<file path="src/rtl/clkgate_pkg.sv">
// ---------------------------------------------------------------------------
// clkgate_pkg
//   Shared definitions for the clock-gate enable controller:
//   - clkgate_state_e : FSM state type (OFF, WAKE, ON, IDLE_WAIT), 2-bit code
//   - S_* constants   : the same codes as plain logic constants. The FSM
//                       register is declared as plain logic, so the
//                       controller uses these constants to name its states.
//   - clog2_int / timer_width : size the shared wake/idle timer
// ---------------------------------------------------------------------------
package clkgate_pkg;

  typedef enum logic [1:0] {
    ST_OFF       = 2'd0,
    ST_WAKE      = 2'd1,
    ST_ON        = 2'd2,
    ST_IDLE_WAIT = 2'd3
  } clkgate_state_e;

  localparam logic [1:0] S_OFF       = 2'd0;
  localparam logic [1:0] S_WAKE      = 2'd1;
  localparam logic [1:0] S_ON        = 2'd2;
  localparam logic [1:0] S_IDLE_WAIT = 2'd3;

  // Smallest width such that (1 << width) >= value.
  function automatic int clog2_int(input int value);
    int width;
    width = 0;
    while ((1 << width) < value) width++;
    return width;
  endfunction

  // The timer only ever holds WAKE_CYCLES-1 or IDLE_CYCLES-1, so
  // clog2(max) bits are enough. A minimum of one bit keeps the vector legal
  // when both delays are 1.
  function automatic int timer_width(input int wake_cycles, input int idle_cycles);
    int max_cycles;
    int width;
    max_cycles = (wake_cycles > idle_cycles) ? wake_cycles : idle_cycles;
    width = clog2_int(max_cycles);
    return (width < 1) ? 1 : width;
  endfunction

endpackage

</file>
<file path="src/rtl/clkgate_downcnt.sv">
// ---------------------------------------------------------------------------
// clkgate_downcnt
//   Loadable down-counter with a zero flag. It is the shared wake/idle timer
//   of clkgate_ctrl. A load takes priority over a decrement. A decrement at
//   zero leaves the count at zero, so the counter never wraps.
// Ports
//   clk      in  1  free-running clock
//   rst      in  1  asynchronous active-high reset (count -> 0)
//   load     in  1  load load_val on the next rising edge
//   load_val in  W  value to load
//   dec      in  1  decrement on the next rising edge (when not loading)
//   zero     out 1  count is zero (decoded from the count flops)
// ---------------------------------------------------------------------------
module clkgate_downcnt
  import clkgate_pkg::*;
#(
  parameter int W = 4
) (
  input  logic         clk,
  input  logic         rst,
  input  logic         load,
  input  logic [W-1:0] load_val,
  input  logic         dec,
  output logic         zero
);

  logic [W-1:0] count;

  always_ff @(posedge clk or posedge rst) begin
    if (rst) begin
      count <= '0;
    end else if (load) begin
      count <= load_val;
    end else if (dec && (count != '0)) begin
      count <= count - W'(1);
    end
  end

  assign zero = (count == '0);

endmodule

</file>
<file path="src/rtl/clkgate_ctrl.sv">
// ---------------------------------------------------------------------------
// clkgate_ctrl
//   Enable-side controller for the latch-based clock gate. It turns requester
//   wake requests, busy flags and a debug override into a registered,
//   glitch-free 'gate' enable.
//   - Each requester uses a four-phase req/ack handshake.
//   - A requester is acked only after gate has been high for WAKE_CYCLES.
//   - After the last activity ends, gate stays high for IDLE_CYCLES
//     consecutive idle cycles before it drops.
//   Every output comes straight from a flop, so gate changes only on a rising
//   clk edge or on asynchronous reset.
// Ports
//   clk       in  1     free-running (always-on) clock
//   rst       in  1     asynchronous active-high reset
//   req       in  NREQ  per-requester wake request, held until ack
//   busy      in  NREQ  per-requester activity, keeps clock on, no handshake
//   force_on  in  1     debug override, keeps gate high while set
//   gate      out 1     registered enable to clkgate.gate
//   ack       out NREQ  per-requester ack, high only while the clock is stable
//   clk_on    out 1     status: controller is in ON or IDLE_WAIT
//   wake_cnt  out CNTW  saturating count of OFF->WAKE transitions
// ---------------------------------------------------------------------------
module clkgate_ctrl
  import clkgate_pkg::*;
#(
  parameter int NREQ        = 4,
  parameter int WAKE_CYCLES = 2,
  parameter int IDLE_CYCLES = 16,
  parameter int CNTW        = 16
) (
  input  logic            clk,
  input  logic            rst,
  input  logic [NREQ-1:0] req,
  input  logic [NREQ-1:0] busy,
  input  logic            force_on,
  output logic            gate,
  output logic [NREQ-1:0] ack,
  output logic            clk_on,
  output logic [CNTW-1:0] wake_cnt
);

  localparam int TW = timer_width(WAKE_CYCLES, IDLE_CYCLES);
  localparam logic [TW-1:0] WAKE_LOAD = TW'(WAKE_CYCLES - 1);
  localparam logic [TW-1:0] IDLE_LOAD = TW'(IDLE_CYCLES - 1);

  logic [1:0]    state;
  logic [1:0]    next_state;
  logic          activity;
  logic          timer_load;
  logic [TW-1:0] timer_load_val;
  logic          timer_dec;
  logic          timer_zero;
  logic          next_clk_on;

  assign activity = (|req) | (|busy) | force_on;

  // One timer serves both phases, because WAKE and IDLE_WAIT never overlap.
  // It is loaded on the edge that enters the phase and counts down to zero.
  clkgate_downcnt #(
    .W (TW)
  ) u_timer (
    .clk      (clk),
    .rst      (rst),
    .load     (timer_load),
    .load_val (timer_load_val),
    .dec      (timer_dec),
    .zero     (timer_zero)
  );

  // Next-state and timer control. WAKE always runs to completion, even if
  // activity goes away meanwhile. IDLE_WAIT returns straight to ON on any
  // activity, with no new wake delay. ON wins when activity arrives on the
  // same cycle the idle timer reaches zero.
  always_comb begin
    next_state     = state;
    timer_load     = 1'b0;
    timer_load_val = '0;
    timer_dec      = 1'b0;
    case (state)
      S_OFF: begin
        if (activity) begin
          next_state     = S_WAKE;
          timer_load     = 1'b1;
          timer_load_val = WAKE_LOAD;
        end
      end
      S_WAKE: begin
        if (timer_zero) begin
          next_state = S_ON;
        end else begin
          timer_dec = 1'b1;
        end
      end
      S_ON: begin
        if (!activity) begin
          next_state     = S_IDLE_WAIT;
          timer_load     = 1'b1;
          timer_load_val = IDLE_LOAD;
        end
      end
      S_IDLE_WAIT: begin
        if (activity) begin
          next_state = S_ON;
        end else if (timer_zero) begin
          next_state = S_OFF;
        end else begin
          timer_dec = 1'b1;
        end
      end
      default: begin
        next_state = S_OFF;
      end
    endcase
  end

  assign next_clk_on = (next_state == S_ON) || (next_state == S_IDLE_WAIT);

  // The outputs are registered from next_state, so they line up with the
  // state register. Acks follow req only while the clock is stable. This
  // includes the edge that enters ON, so a request raised during WAKE is
  // acked on that entry edge.
  always_ff @(posedge clk or posedge rst) begin
    if (rst) begin
      state  <= S_OFF;
      gate   <= 1'b0;
      clk_on <= 1'b0;
      ack    <= '0;
    end else begin
      state  <= next_state;
      gate   <= (next_state != S_OFF);
      clk_on <= next_clk_on;
      ack    <= next_clk_on ? req : '0;
    end
  end

  // Count only the OFF->WAKE transition. Requests that arrive together join
  // the same wake, so they add one count. The counter holds at all-ones.
  always_ff @(posedge clk or posedge rst) begin
    if (rst) begin
      wake_cnt <= '0;
    end else if ((state == S_OFF) && activity && (wake_cnt != '1)) begin
      wake_cnt <= wake_cnt + CNTW'(1);
    end
  end

endmodule

</file>
<file path="config.mk">
export PLATFORM = asap7
export DESIGN_NAME = clkgate_ctrl
export DESIGN_NICKNAME = d
export VERILOG_FILES = /design/src/rtl/clkgate_pkg.sv /design/src/rtl/clkgate_downcnt.sv /design/src/rtl/clkgate_ctrl.sv
export SDC_FILE = /design/constraint.sdc
export NUM_CORES = 1
export LEC_CHECK = 0
export ABC_AREA = 1
export BUFFER_PORTS_ARGS = -buffer_cell BUFx2_ASAP7_75t_R
export CAP_MARGIN = 20
export CORE_MARGIN = 1
export CORE_UTILIZATION = 40
export CORNER = BC
export CTS_BUF_LIST = BUFx2_ASAP7_75t_R BUFx4_ASAP7_75t_R BUFx8_ASAP7_75t_R
export DETAILED_ROUTE_END_ITERATION = 12
export PLACE_DENSITY = 0.71
export SYNTH_ARGS = -nofsm -noshare
export SYNTH_HDL_FRONTEND = slang
export SYNTH_HIERARCHICAL = 1
export SYNTH_MINIMUM_KEEP_SIZE = 0
export SYNTH_SLANG_ARGS = --single-unit
</file>
<file path="constraint.sdc">
# times in ps, capacitances in fF
create_clock -name clk -period 290 [get_ports clk]
set_clock_uncertainty 20 [all_clocks]
set_input_delay 43.5 -clock clk [delete_from_list [all_inputs] [get_ports clk]]
set_output_delay 43.5 -clock clk [all_outputs]
set_load 5 [all_outputs]
</file>
# Yosys cells after proc, flatten, opt, wreduce, memory -nomap -nowiden
# Cells that the tools add are included.
# totals
out_inout_bits	22
regBits	28
elab_cells	45
# classes
reduce_logical	11
mux	18
n_addsub	2
n_eq_ne	6
n_bitwise	2
# op_table
cell	count
16-bit by 1-bit adder with 16-bit output (second input constant)	1
4-bit 2-to-1 mux	4
16-bit != test (second input constant)	1
2-bit 2-to-1 mux	5
2-bit == test (second input constant)	4
2-bit one-hot mux with 4 select lines	1
4-bit one-hot mux with 2 select lines	1
4-bit OR reduction	2
1-bit 2-to-1 mux	5
4-bit zero test	1
1-bit one-hot mux with 2 select lines	2
2-bit nonzero test	2
4-bit nonzero test	1
4-bit by 1-bit subtractor with 4-bit output (second input constant)	1
1-bit logical AND	3
2-bit by 1-bit == test with 1-bit output (second input constant)	1
2-bit zero test	1
1-bit OR	2
1-bit logical OR	1

# Longest topological paths before layout
# Gate-level depths: netlist (run 1).
# logic_depth
word_depth	8
ltp_mapped	11
ltp_nobuf	11

# Cells and area by module
# The synthesis (run 1) kept the hierarchy.
# by_module_without_submodules
mod	cells_per_inst	area_each_um2	instances
clkgate_ctrl	156	21.287	1
clkgate_downcnt	36	4.709	1

# Least setup slack after synthesis (run 1)
# No wires, ideal clock.
# synth_path
kind	input-to-reg
from	input port busy[1]
to	register u_timer.count[2]
stages	11
setup_ps	15.0
slack_ps	54.5
t_arrival_ps	200.6
path_cell_list	NOR2x1 -> NAND2x1 -> NOR2x1 -> NAND2x1 -> OR2x2 -> INVx1 -> AO21x1 -> INVx2 -> OR2x2 -> OAI21x1 -> OAI21x1
# synth_rtl
element	line	rtl
start: declaration	clkgate_ctrl.sv:34	input logic [NREQ-1:0] busy,
4-bit OR reduction (*)	clkgate_ctrl.sv:55	assign activity = (|req) | (|busy) | force_on;
1-bit OR (*) (2 in a row)	clkgate_ctrl.sv:55	
1-bit 2-to-1 mux (on tied branches)	clkgate_ctrl.sv:95, clkgate_ctrl.sv:81	
1-bit one-hot mux with 2 select lines (*)	clkgate_ctrl.sv:79	case (state)
named net timer_load	clkgate_ctrl.sv:49	logic timer_load;
4-bit 2-to-1 mux / 2-bit nonzero test (equally long branches)	n/a	
end signal: assignment	clkgate_downcnt.sv:33	count <= load_val;
end signal: assignment	clkgate_downcnt.sv:35	count <= count - W'(1);
end: declaration	clkgate_downcnt.sv:27	logic [W-1:0] count;
# Mark *: on every way through the listed nets, which the timed path passes. The rest lies on a longest branch.
# A chain may end at the register's enable or synchronous reset.

# Final worst setup path (run 1)
# layout_path
from	register wake_cnt[0]
to	register wake_cnt[6]
# layout_between
elab_chain_len	2
# layout_lines
element	line	rtl
start: declaration	clkgate_ctrl.sv:39	output logic [CNTW-1:0] wake_cnt
start signal: assignment	clkgate_ctrl.sv:142	wake_cnt <= wake_cnt + CNTW'(1);
branches (longest 2 deep; another with 16-bit by 1-bit adder with 16-bit output)	n/a	
# Parallel ways; which one is timed is not known.

==> results of run 1 <==
-- registers in the layout, indices dropped and copies added (netlist names) --
register / count
clk_on: 1
u_timer/count: 4
wake_cnt: 16
state: 1
ack: 4
gate: 1
-- what timing repair did --
item                                    4_1_cts  5_1_grt
hold buffers                                  6        0
endpoints found under the setup margin        0        0
gates resized for setup                       0        0
endpoints found under the hold margin         8        0
-- final cells by class --
class,instances,area [um2]
Sequential cell,27,10.2
Inverter,42,1.85
Tie cell,27,1.18
Multi-Input combinational cell,119,13.5
Tap cell,58,1.69
Fill cell,345,30.8
Clock inverter,1,0.0875
Timing Repair Buffer,40,2.95
Clock buffer,3,0.219
-- synthesized netlist by cell type --
library cell  instances
NOR2x2                5
OR2x4                 1
OAI22x1               1
XOR2x1                1
OR3x1                 1
XOR2x2                6
AND2x2               10
INVx2                 1
AOI211x1              1
AND4x2                1
NAND2x1              22
NOR2x1               19
NAND2x2               4
AOI21x1              12
TIEHIx1               2
DFFASRHQNx1          27
NOR3x1                1
NAND3x1               3
BUFx6f                2
OAI21x1              16
OA21x2                1
NAND3x2               2
INVx1                41
AO21x1                2
AND2x4                1
AND3x1                3
OR2x2                 4
NOR3x2                1
XNOR2x2               1
-- power by group --
| group | total, W | switching, W | internal (W) |
|---|---|---|---|
| combinational | 0.0000245 | 0.0000147 | 0.00000976 |
| sequential | 0.0000999 | 0.00000137 | 0.0000986 |
| clock | 0.0000625 | 0.0000457 | 0.0000168 |
| total | 0.000187 | 0.0000617 | 0.000125 |
-- placed cells by master (no fill, tap or decap) --
cell type    instances
NOR2x2               5
AND2x2              10
NOR3x2               1
NOR2x1              19
INVx1               41
BUFx2               41
INVx4                1
AND3x1               3
AOI21x1             12
NAND3x1              3
AO21x1               2
OAI21x1             16
XNOR2x2              1
TIEHIx1             27
DFFASRHQNx1         27
OR2x2                4
AOI211x1             1
INVx2                1
XOR2x1               1
XOR2x2               6
OA21x2               1
AND4x2               1
OAI22x1              1
BUFx3                2
AND2x4               1
NAND2x2              4
NOR3x1               1
NAND2x1             22
OR3x1                1
OR2x4                1
NAND3x2              2
-- worst paths after layout --
check | start | end | slack (ps) | depth (start not counted)
max in group asynchronous | rst | wake_cnt[4]$_DFFE_PP0P_ | 196 | 3
worst min register to register | wake_cnt[15]$_DFFE_PP0P_ | wake_cnt[15]$_DFFE_PP0P_ | 17 | 1
worst min-delay path | rst | u_timer/count[1]$_DFFE_PP0P_ | 4 | 4
worst max-delay path | wake_cnt[0]$_DFFE_PP0P_ | wake_cnt[6]$_DFFE_PP0P_ | 39 | 8
worst max register to register | wake_cnt[0]$_DFFE_PP0P_ | wake_cnt[6]$_DFFE_PP0P_ | 39 | 8
min in group clk | req[3] | ack[3]$_DFF_PP0_ | 4 | 3
-- stage by stage --
stage	setup WS [ps]	instances	utilization	area (um2)	total power, W
2_1_floorplan	54.5	217	-	27.1	0.000120
3_3_place_gp	34.9	307	0.495	31.0	0.000126
3_5_place_dp	31.8	307	0.495	31.0	0.000126
4_1_cts	38.3	317	0.507	31.7	0.000189
5_1_grt	28.6	317	0.507	31.7	0.000194
6_report	39.2	317	0.507	31.7	0.000187
-- kinds of logic (layout without fill, tap and decap cells) --
kind of cell              count (synthesis)  count (layout)
AOI/OAI and AO/OA                        33              33
xor gates and xnor gates                  8               8
buffers and inverters                    44              86
DFF                                      27              27
other                                     2              27
and+or+nand+nor                          78              78
-- tightest hold or removal path: stages --
cell   delay, ps
BUFx2         10
BUFx2         13
BUFx2         13
INVx1         11
-- layer usage --
metal	up-vias	GRT usage	wire length (um)
M1	679	-	-
M2	889	0.120	158
M3	63	0.0943	179
M4	22	0.0191	27
M5	0	0.0211	20
M6	0	0	0
M7	-	0	0
==> results, run 1 <==
- The number of DRC markers in iteration 0 is 26.
- The total DRC errors in the routed layout is 0.
- The area share of the largest cell type after synthesis is 0.394.
- For this run, the total global-route usage over all layers was measured as 0.0517.
- Together, buffers and inverters on the worst path number 1.
- For the pin with the worst max-slew slack, the measured transition is 144 ps.
- The number of port buffers is 32.
- Entering global routing, the biggest net connects 24 pins.
- Yosys printed 33 warnings.
- Traced cell by cell, the critical path runs through NOR2x2 -> NAND2x2 -> NOR3x2 -> NAND3x2 -> OAI21x1 -> BUFx3 -> NOR2x1 -> AOI21x1.
- The cell area that synthesis handed to floorplanning was approximately 26 um2.
- In this run the power density over the cells is ~5900 nW/um2.
- The run finished with clean final reports.
- Wires add up to between 300 and 400 um.
- On the critical path the largest part of the delay comes from simple AND/OR/NAND/NOR gates.
- After clock tree synthesis, the setup repair step added 0 buffers.
- The clock-pin transition on the worst setup and hold timing paths is approximately 36 ps.
- The detailed placement HPWL is between 300 and 400 um.
- The synthesized-area fraction occupied by adder cells is 0.
- The arrival time at the worst endpoint is between 200 and 300 ps.
- The number of clock sinks seen by CTS is 27.
- The number of levels in the clock H-tree is 1.
- The longest clock path from root to sink contains 2 buffers.
- TritonCTS built the clock tree.
- The hold violation count in the final report was 0.
- The via count of the first global-routing pass was approximately 1.6k.
- The number of vias in the routed layout is ~1.7k.
- The critical path class is flip-flop to flip-flop.
- The worst hold margin is about 4.3 ps.
- The final weighted congestion in routability-driven placement is between 0.5 and 0.6.
- The post-detailed-route wirelength per cell is 1.22 um.
- The area growth from synthesis to layout is 22.1%.
- The number of vias per cell is approximately 5.2.
- For this configuration, the core starts out at a cell density of 0.415.
- Before antenna repair, the detailed router went through 2 iterations.
- By area the synthesized netlist is led by DFFASRHQNx1 (39%), NAND2x1 (7.4%), OAI21x1 (7.2%).
- The complex-gate fraction of the synthesized area came to 0.149.
- Pin placement for this block handled 33 I/O pins.
- The count of endpoints failing setup in the final report is 0.
- The number of antenna diodes is 0.
- The largest total area in the synthesized netlist belongs to DFFASRHQNx1.
- The final count of pins violating max slew is 0.
- The delay contributed by the slowest stage of the critical path is roughly 63 ps.
- The clock period minus final worst setup slack is around 250 ps.
- Data on the critical path is required at its endpoint by slightly below 300 ps.
- The area of the core is ~63 um2.
- Setup repair after global routing left no endpoint under its margin.
- Of the available clock period, the critical path in the final layout requires 0.865.
- The worst min-delay path class is input pin to asynchronous set/reset pin.
- The count of nets left with antenna violations after detail routing is 0.
- The die is slightly above 10 um wide.
- The first global-routing pass estimated ~680 um of wire.
- The number of max-cap violations is 0.
- The sequential area share after synthesis is 0.394.
- The number of placement rows is 29.
- The upper clock frequency limit is 3990 MHz.
- For this run the aggregate overflow at the end of global routing stands at 0.
- The die footprint is 101 um2.
- After synthesis, the largest family of logic cells by area is simple AND/OR/NAND/NOR gates.
- The library cell contributing the largest single delay on the critical path is DFFASRHQNx1.
- The fraction of final layout cells with drive strength greater than 1 is 0.317.
- The library cell used as clock root buffer is BUFx2.
- The final setup TNS is 0 ps.
- Dividing the synthesized area by the synthesized cell count gives 0.135 um2.
- The synthesized design contains 27 register bits.
- Across the VDD grid, the largest voltage drop is approximately 1.9 mV.
- Along the worst path, the maximum fanout reaches 9.
- The type of destination of the critical path is a flip-flop.
- For this design the static power due to leakage is around 18 nW.
- The final net count is roughly 270.
- From bottom edge to top edge, the die measures 10.1 um.
- The clock insertion delay at the later pin of the skew report is just under 40 ps.
- Clock tree synthesis inserted a total of 3 buffers.
- Of the total synthesized cell area, the portion taken by XOR and XNOR cells is 0.0499.
- Measured against its own limit, the worst slew margin works out to 0.549.
- The post-synthesis instance total is approximately 190.
- In this run, distinct cell masters in the synthesized netlist total 29.
- The worst setup path is launched from a flip-flop.
- The post-synthesis share of cell area spent on and, or, nand and nor gates is 0.322.
No activity file was read; power rests on OpenSTA's default activity.
==> inputs of run 2 (changes only) <==
Settings changed: REMOVE_ABC_BUFFERS set to 1.
==> run 2 against run 1 <==
Against the previous run:
- maximum frequency is 0.46% higher
- via count decreased by 0.24%
- first-iteration DRC count fell by 42%
- setup slack better by 1.2 ps
- wire length increased by 2.3%
- die area did not move
- total power is 0.88% lower
- critical path depth fell by 1
- design area about the same
- critical endpoint is now wake_cnt[5]$_DFFE_PP0P_
==> results, run 2 (same netlist as run 1, synthesis figures left out) <==
- The global-route congestion overflow total is 0 (unchanged).
- The total leakage power is 17.6 nW (about the same).
- Result of the run: complete, no violations (unchanged).
- The type of destination of the critical path was a flip-flop (unchanged).
- The clock-pin transition on the worst setup and hold timing paths is 34 ps (was 36 ps).
- The reg-to-reg startpoint is wake_cnt[0]$_DFFE_PP0P_ (unchanged).
- The buffer and inverter count on the worst path is 1 (unchanged).
- The library cell contributing the largest single delay on the critical path is DFFASRHQNx1 (unchanged).
- The final weighted congestion in routability-driven placement was 0.498 (was 0.577).
- The worst supply voltage drop on vdd is 1.76 mV (was 1.92 mV).
- The maximum clock path buffer count is 2 (unchanged).
- The upper clock frequency limit is 4010 MHz (was 3990 MHz).
- The hold violation count in the final report came to 0 (unchanged).
- The maximum number of pins on one net before global-route repair is 24 (unchanged).
- The slew at the pin with the worst max-slew slack is 141 ps (was 144 ps).
- The number of clock sinks seen by CTS is 27 (unchanged).
- The number of vias in the routed layout is 1649 (was 1653).
- The detailed placement HPWL is 327 um (was 324 um).
- The first-pass GRT wire length came to 687 um (was 675 um).
- The critical path class was flip-flop to flip-flop (unchanged).
- The total iterations of the first detailed-routing run is 2 (unchanged).
- The overall routing resource usage is 0.0522 (was 0.0517).
- The via count of the first global-routing pass came to 1635 (was 1596).
- The final count of pins violating max slew is 0 (unchanged).
- The endpoint required time on the critical path is 295 ps (was 296 ps).
- The height of the die came to 10.1 um (unchanged).
- The placed standard-cell area is 31.0 um2 (unchanged).
- The worst min-delay path class is input pin to asynchronous set/reset pin (unchanged).
- The post-detailed-route wirelength per cell is 1.25 um (was 1.22 um).
- The final net count is 271 (unchanged).
- The routed wire length is 395 um (was 386 um).
- The register with the most flip-flops is wake_cnt (unchanged).
- The arrival time at the worst endpoint is 254 ps (was 257 ps).
- The count of endpoints failing setup in the final report was 0 (unchanged).
- The number of vias per cell is 5.20 (was 5.21).
- Leaving out fill and tap cells, the most frequent cell in the layout is BUFx2.
- Largest regs: wake_cnt: 16 flops, ack: 4 flops, u_timer/count: 4 flops (unchanged).
- The number of inserted filler cells in the final layout is 337 (was 345).
- The share of the cycle needed by the critical path after routing is 0.861 (was 0.865).
- The most numerous cell type found on the critical path is OAI21x1.
- The highest fanout seen on the critical path is 9 (unchanged).
- The kind of start point of the critical path is a flip-flop (unchanged).
- Commonest cells after routing, fill and taps aside: BUFx2 (42), INVx1 (41), DFFASRHQNx1 (27), TIEHIx1 (27), NAND2x1 (22) (was INVx1 (41), BUFx2 (41), DFFASRHQNx1 (27), TIEHIx1 (27), NAND2x1 (22)).
- The number of levels in the clock H-tree was 1 (unchanged).
- The number of port buffers is 32 (unchanged).
- The power after layout is 0.000185 W (was 0.000187 W).
- The area of the multi-input gates is 13.5 um2 (unchanged).
- The total DRC errors in the routed layout is 0 (unchanged).
- The worst slack at placement came to 31.6 ps (was 31.8 ps).
- The starting utilization of the core area was 0.415 (unchanged).
- Cell Chain, Critical Path: NOR2x2 -> NAND2x2 -> NOR3x2 -> NAND3x2 -> OAI21x1 -> BUFx3 -> OAI21x1 (was NOR2x2 -> NAND2x2 -> NOR3x2 -> NAND3x2 -> OAI21x1 -> BUFx3 -> NOR2x1 -> AOI21x1).
- The count of nets left with antenna violations after detail routing is 0 (unchanged).
- The clock insertion delay at the later pin of the skew report is 38 ps (was 39 ps).
- The number of DRC markers in iteration 0 is 15 (was 26).
- The horizontal extent of the die is 10.1 um (unchanged).
- The worst setup path startpoint was wake_cnt[0]$_DFFE_PP0P_ (unchanged).
- The library cell used as clock root buffer is BUFx2 (unchanged).
- The number of placed instances with taps included is 307 (unchanged).
- The clock tree from TritonCTS is built (unchanged).
- The final setup TNS is 0 ps (unchanged).
- The area growth from synthesis to layout is 22.0% (was 22.1%).
- The number of placement rows is 29 (unchanged).
- The die footprint is 101 um2 (unchanged).
- The area of the core is 62.6 um2 (unchanged).
- The power density over cell area came to 5840 nW/um2 (was 5890 nW/um2).
- The number of top-level pins is 33 (unchanged).
- The fraction of final layout cells with drive strength greater than 1 is 0.317 (unchanged).
- The number of max-cap violations is 0 (unchanged).
- The delay contributed by the slowest stage of the critical path is 61 ps (was 63 ps).
- The clock period minus final worst setup slack came to 250 ps (was 251 ps).
- The number of antenna diodes is 0 (unchanged).
- The final standard cell count with taps included and fillers excluded came to 317 (unchanged).
- The worst path setup slack after routing is 40.3 ps (was 39.2 ps).
- The number of post-CTS setup repair buffers is 0 (unchanged).
- Unrepaired setup endpoints after global routing: no (unchanged).
- The post-layout instance area is 31.7 um2 (about the same).
- The number of flip-flops under the largest register name was 16 (unchanged).
- The kind of cell adding the most delay to the critical path is simple AND/OR/NAND/NOR gates (unchanged).
- The relative max-transition margin came to 0.559 (was 0.549).
- The clock buffer count from CTS came to 3 (unchanged).
- The area taken by flip-flops and latches is 10.2 um2 (unchanged).
-- run 2: cell count changes in the layout (fill, tap and decap cells not counted) --
cell   before  now
INVx4       1    0
BUFx2      41   42
-- run 2: tightest hold or removal path, stage by stage --
cell and delay, ps:
BUFx2 10, BUFx2 13, BUFx2 13, INVx1 12
-- run 2: worst paths after layout --
kind | endpoint | slack [ps] | depth (start not counted)
max reg2reg | wake_cnt[5]$_DFFE_PP0P_ | 40 | 7
max in group asynchronous | wake_cnt[5]$_DFFE_PP0P_ | 197 | 3
min reg2reg | wake_cnt[15]$_DFFE_PP0P_ | 18 | 1
min in group clk | ack[3]$_DFF_PP0_ | 6 | 3
min | u_timer/count[2]$_DFFE_PP0P_ | 5 | 4
max | wake_cnt[5]$_DFFE_PP0P_ | 40 | 7
-- run 2: area by class of cell --
cell class / count / area share
multi-input cells: 119 / 0.426
flip-flops and latches: 27 / 0.323
repair buffers: 40 / 0.0928
inverters: 42 / 0.0584
well taps: 58 / 0.0533
tie cells: 27 / 0.0372
clock buffers: 4 / 0.00919
-- run 2: report_power, final --
| part | leakage (nW) | internal, W | switching [W] |
|---|---|---|---|
| Combinational | 14.3 | 0.00000976 | 0.0000147 |
| Clock | 0.174 | 0.0000186 | 0.0000423 |
| Sequential | 3.07 | 0.0000986 | 0.00000136 |
| Total | 17.6 | 0.000127 | 0.0000583 |
-- run 2: metrics by stage --
| step | hold slack (ps) | utilization |
|---|---|---|
| finish | 5.28 | 0.507 |
| floorplan | 15.9 | - |
| global route | 3.87 | 0.507 |
| CTS | 5.82 | 0.507 |
| detailed placement | 17.4 | 0.495 |
| global placement | 16.9 | 0.495 |
-- run 2: timing repair --
action / in CTS / in global routing
gates resized for setup: 0 / 0
hold endpoints to repair: 8 / 0
hold buffers: 6 / 0
-- run 2: routing by layer --
metal	wire, um	GRT usage	share of wire
M6	0	0	0
M3	195	0.108	0.49
M4	23	0.0126	0.058
M5	16	0.0199	0.041
M2	159	0.113	0.40
M7	0	0	0
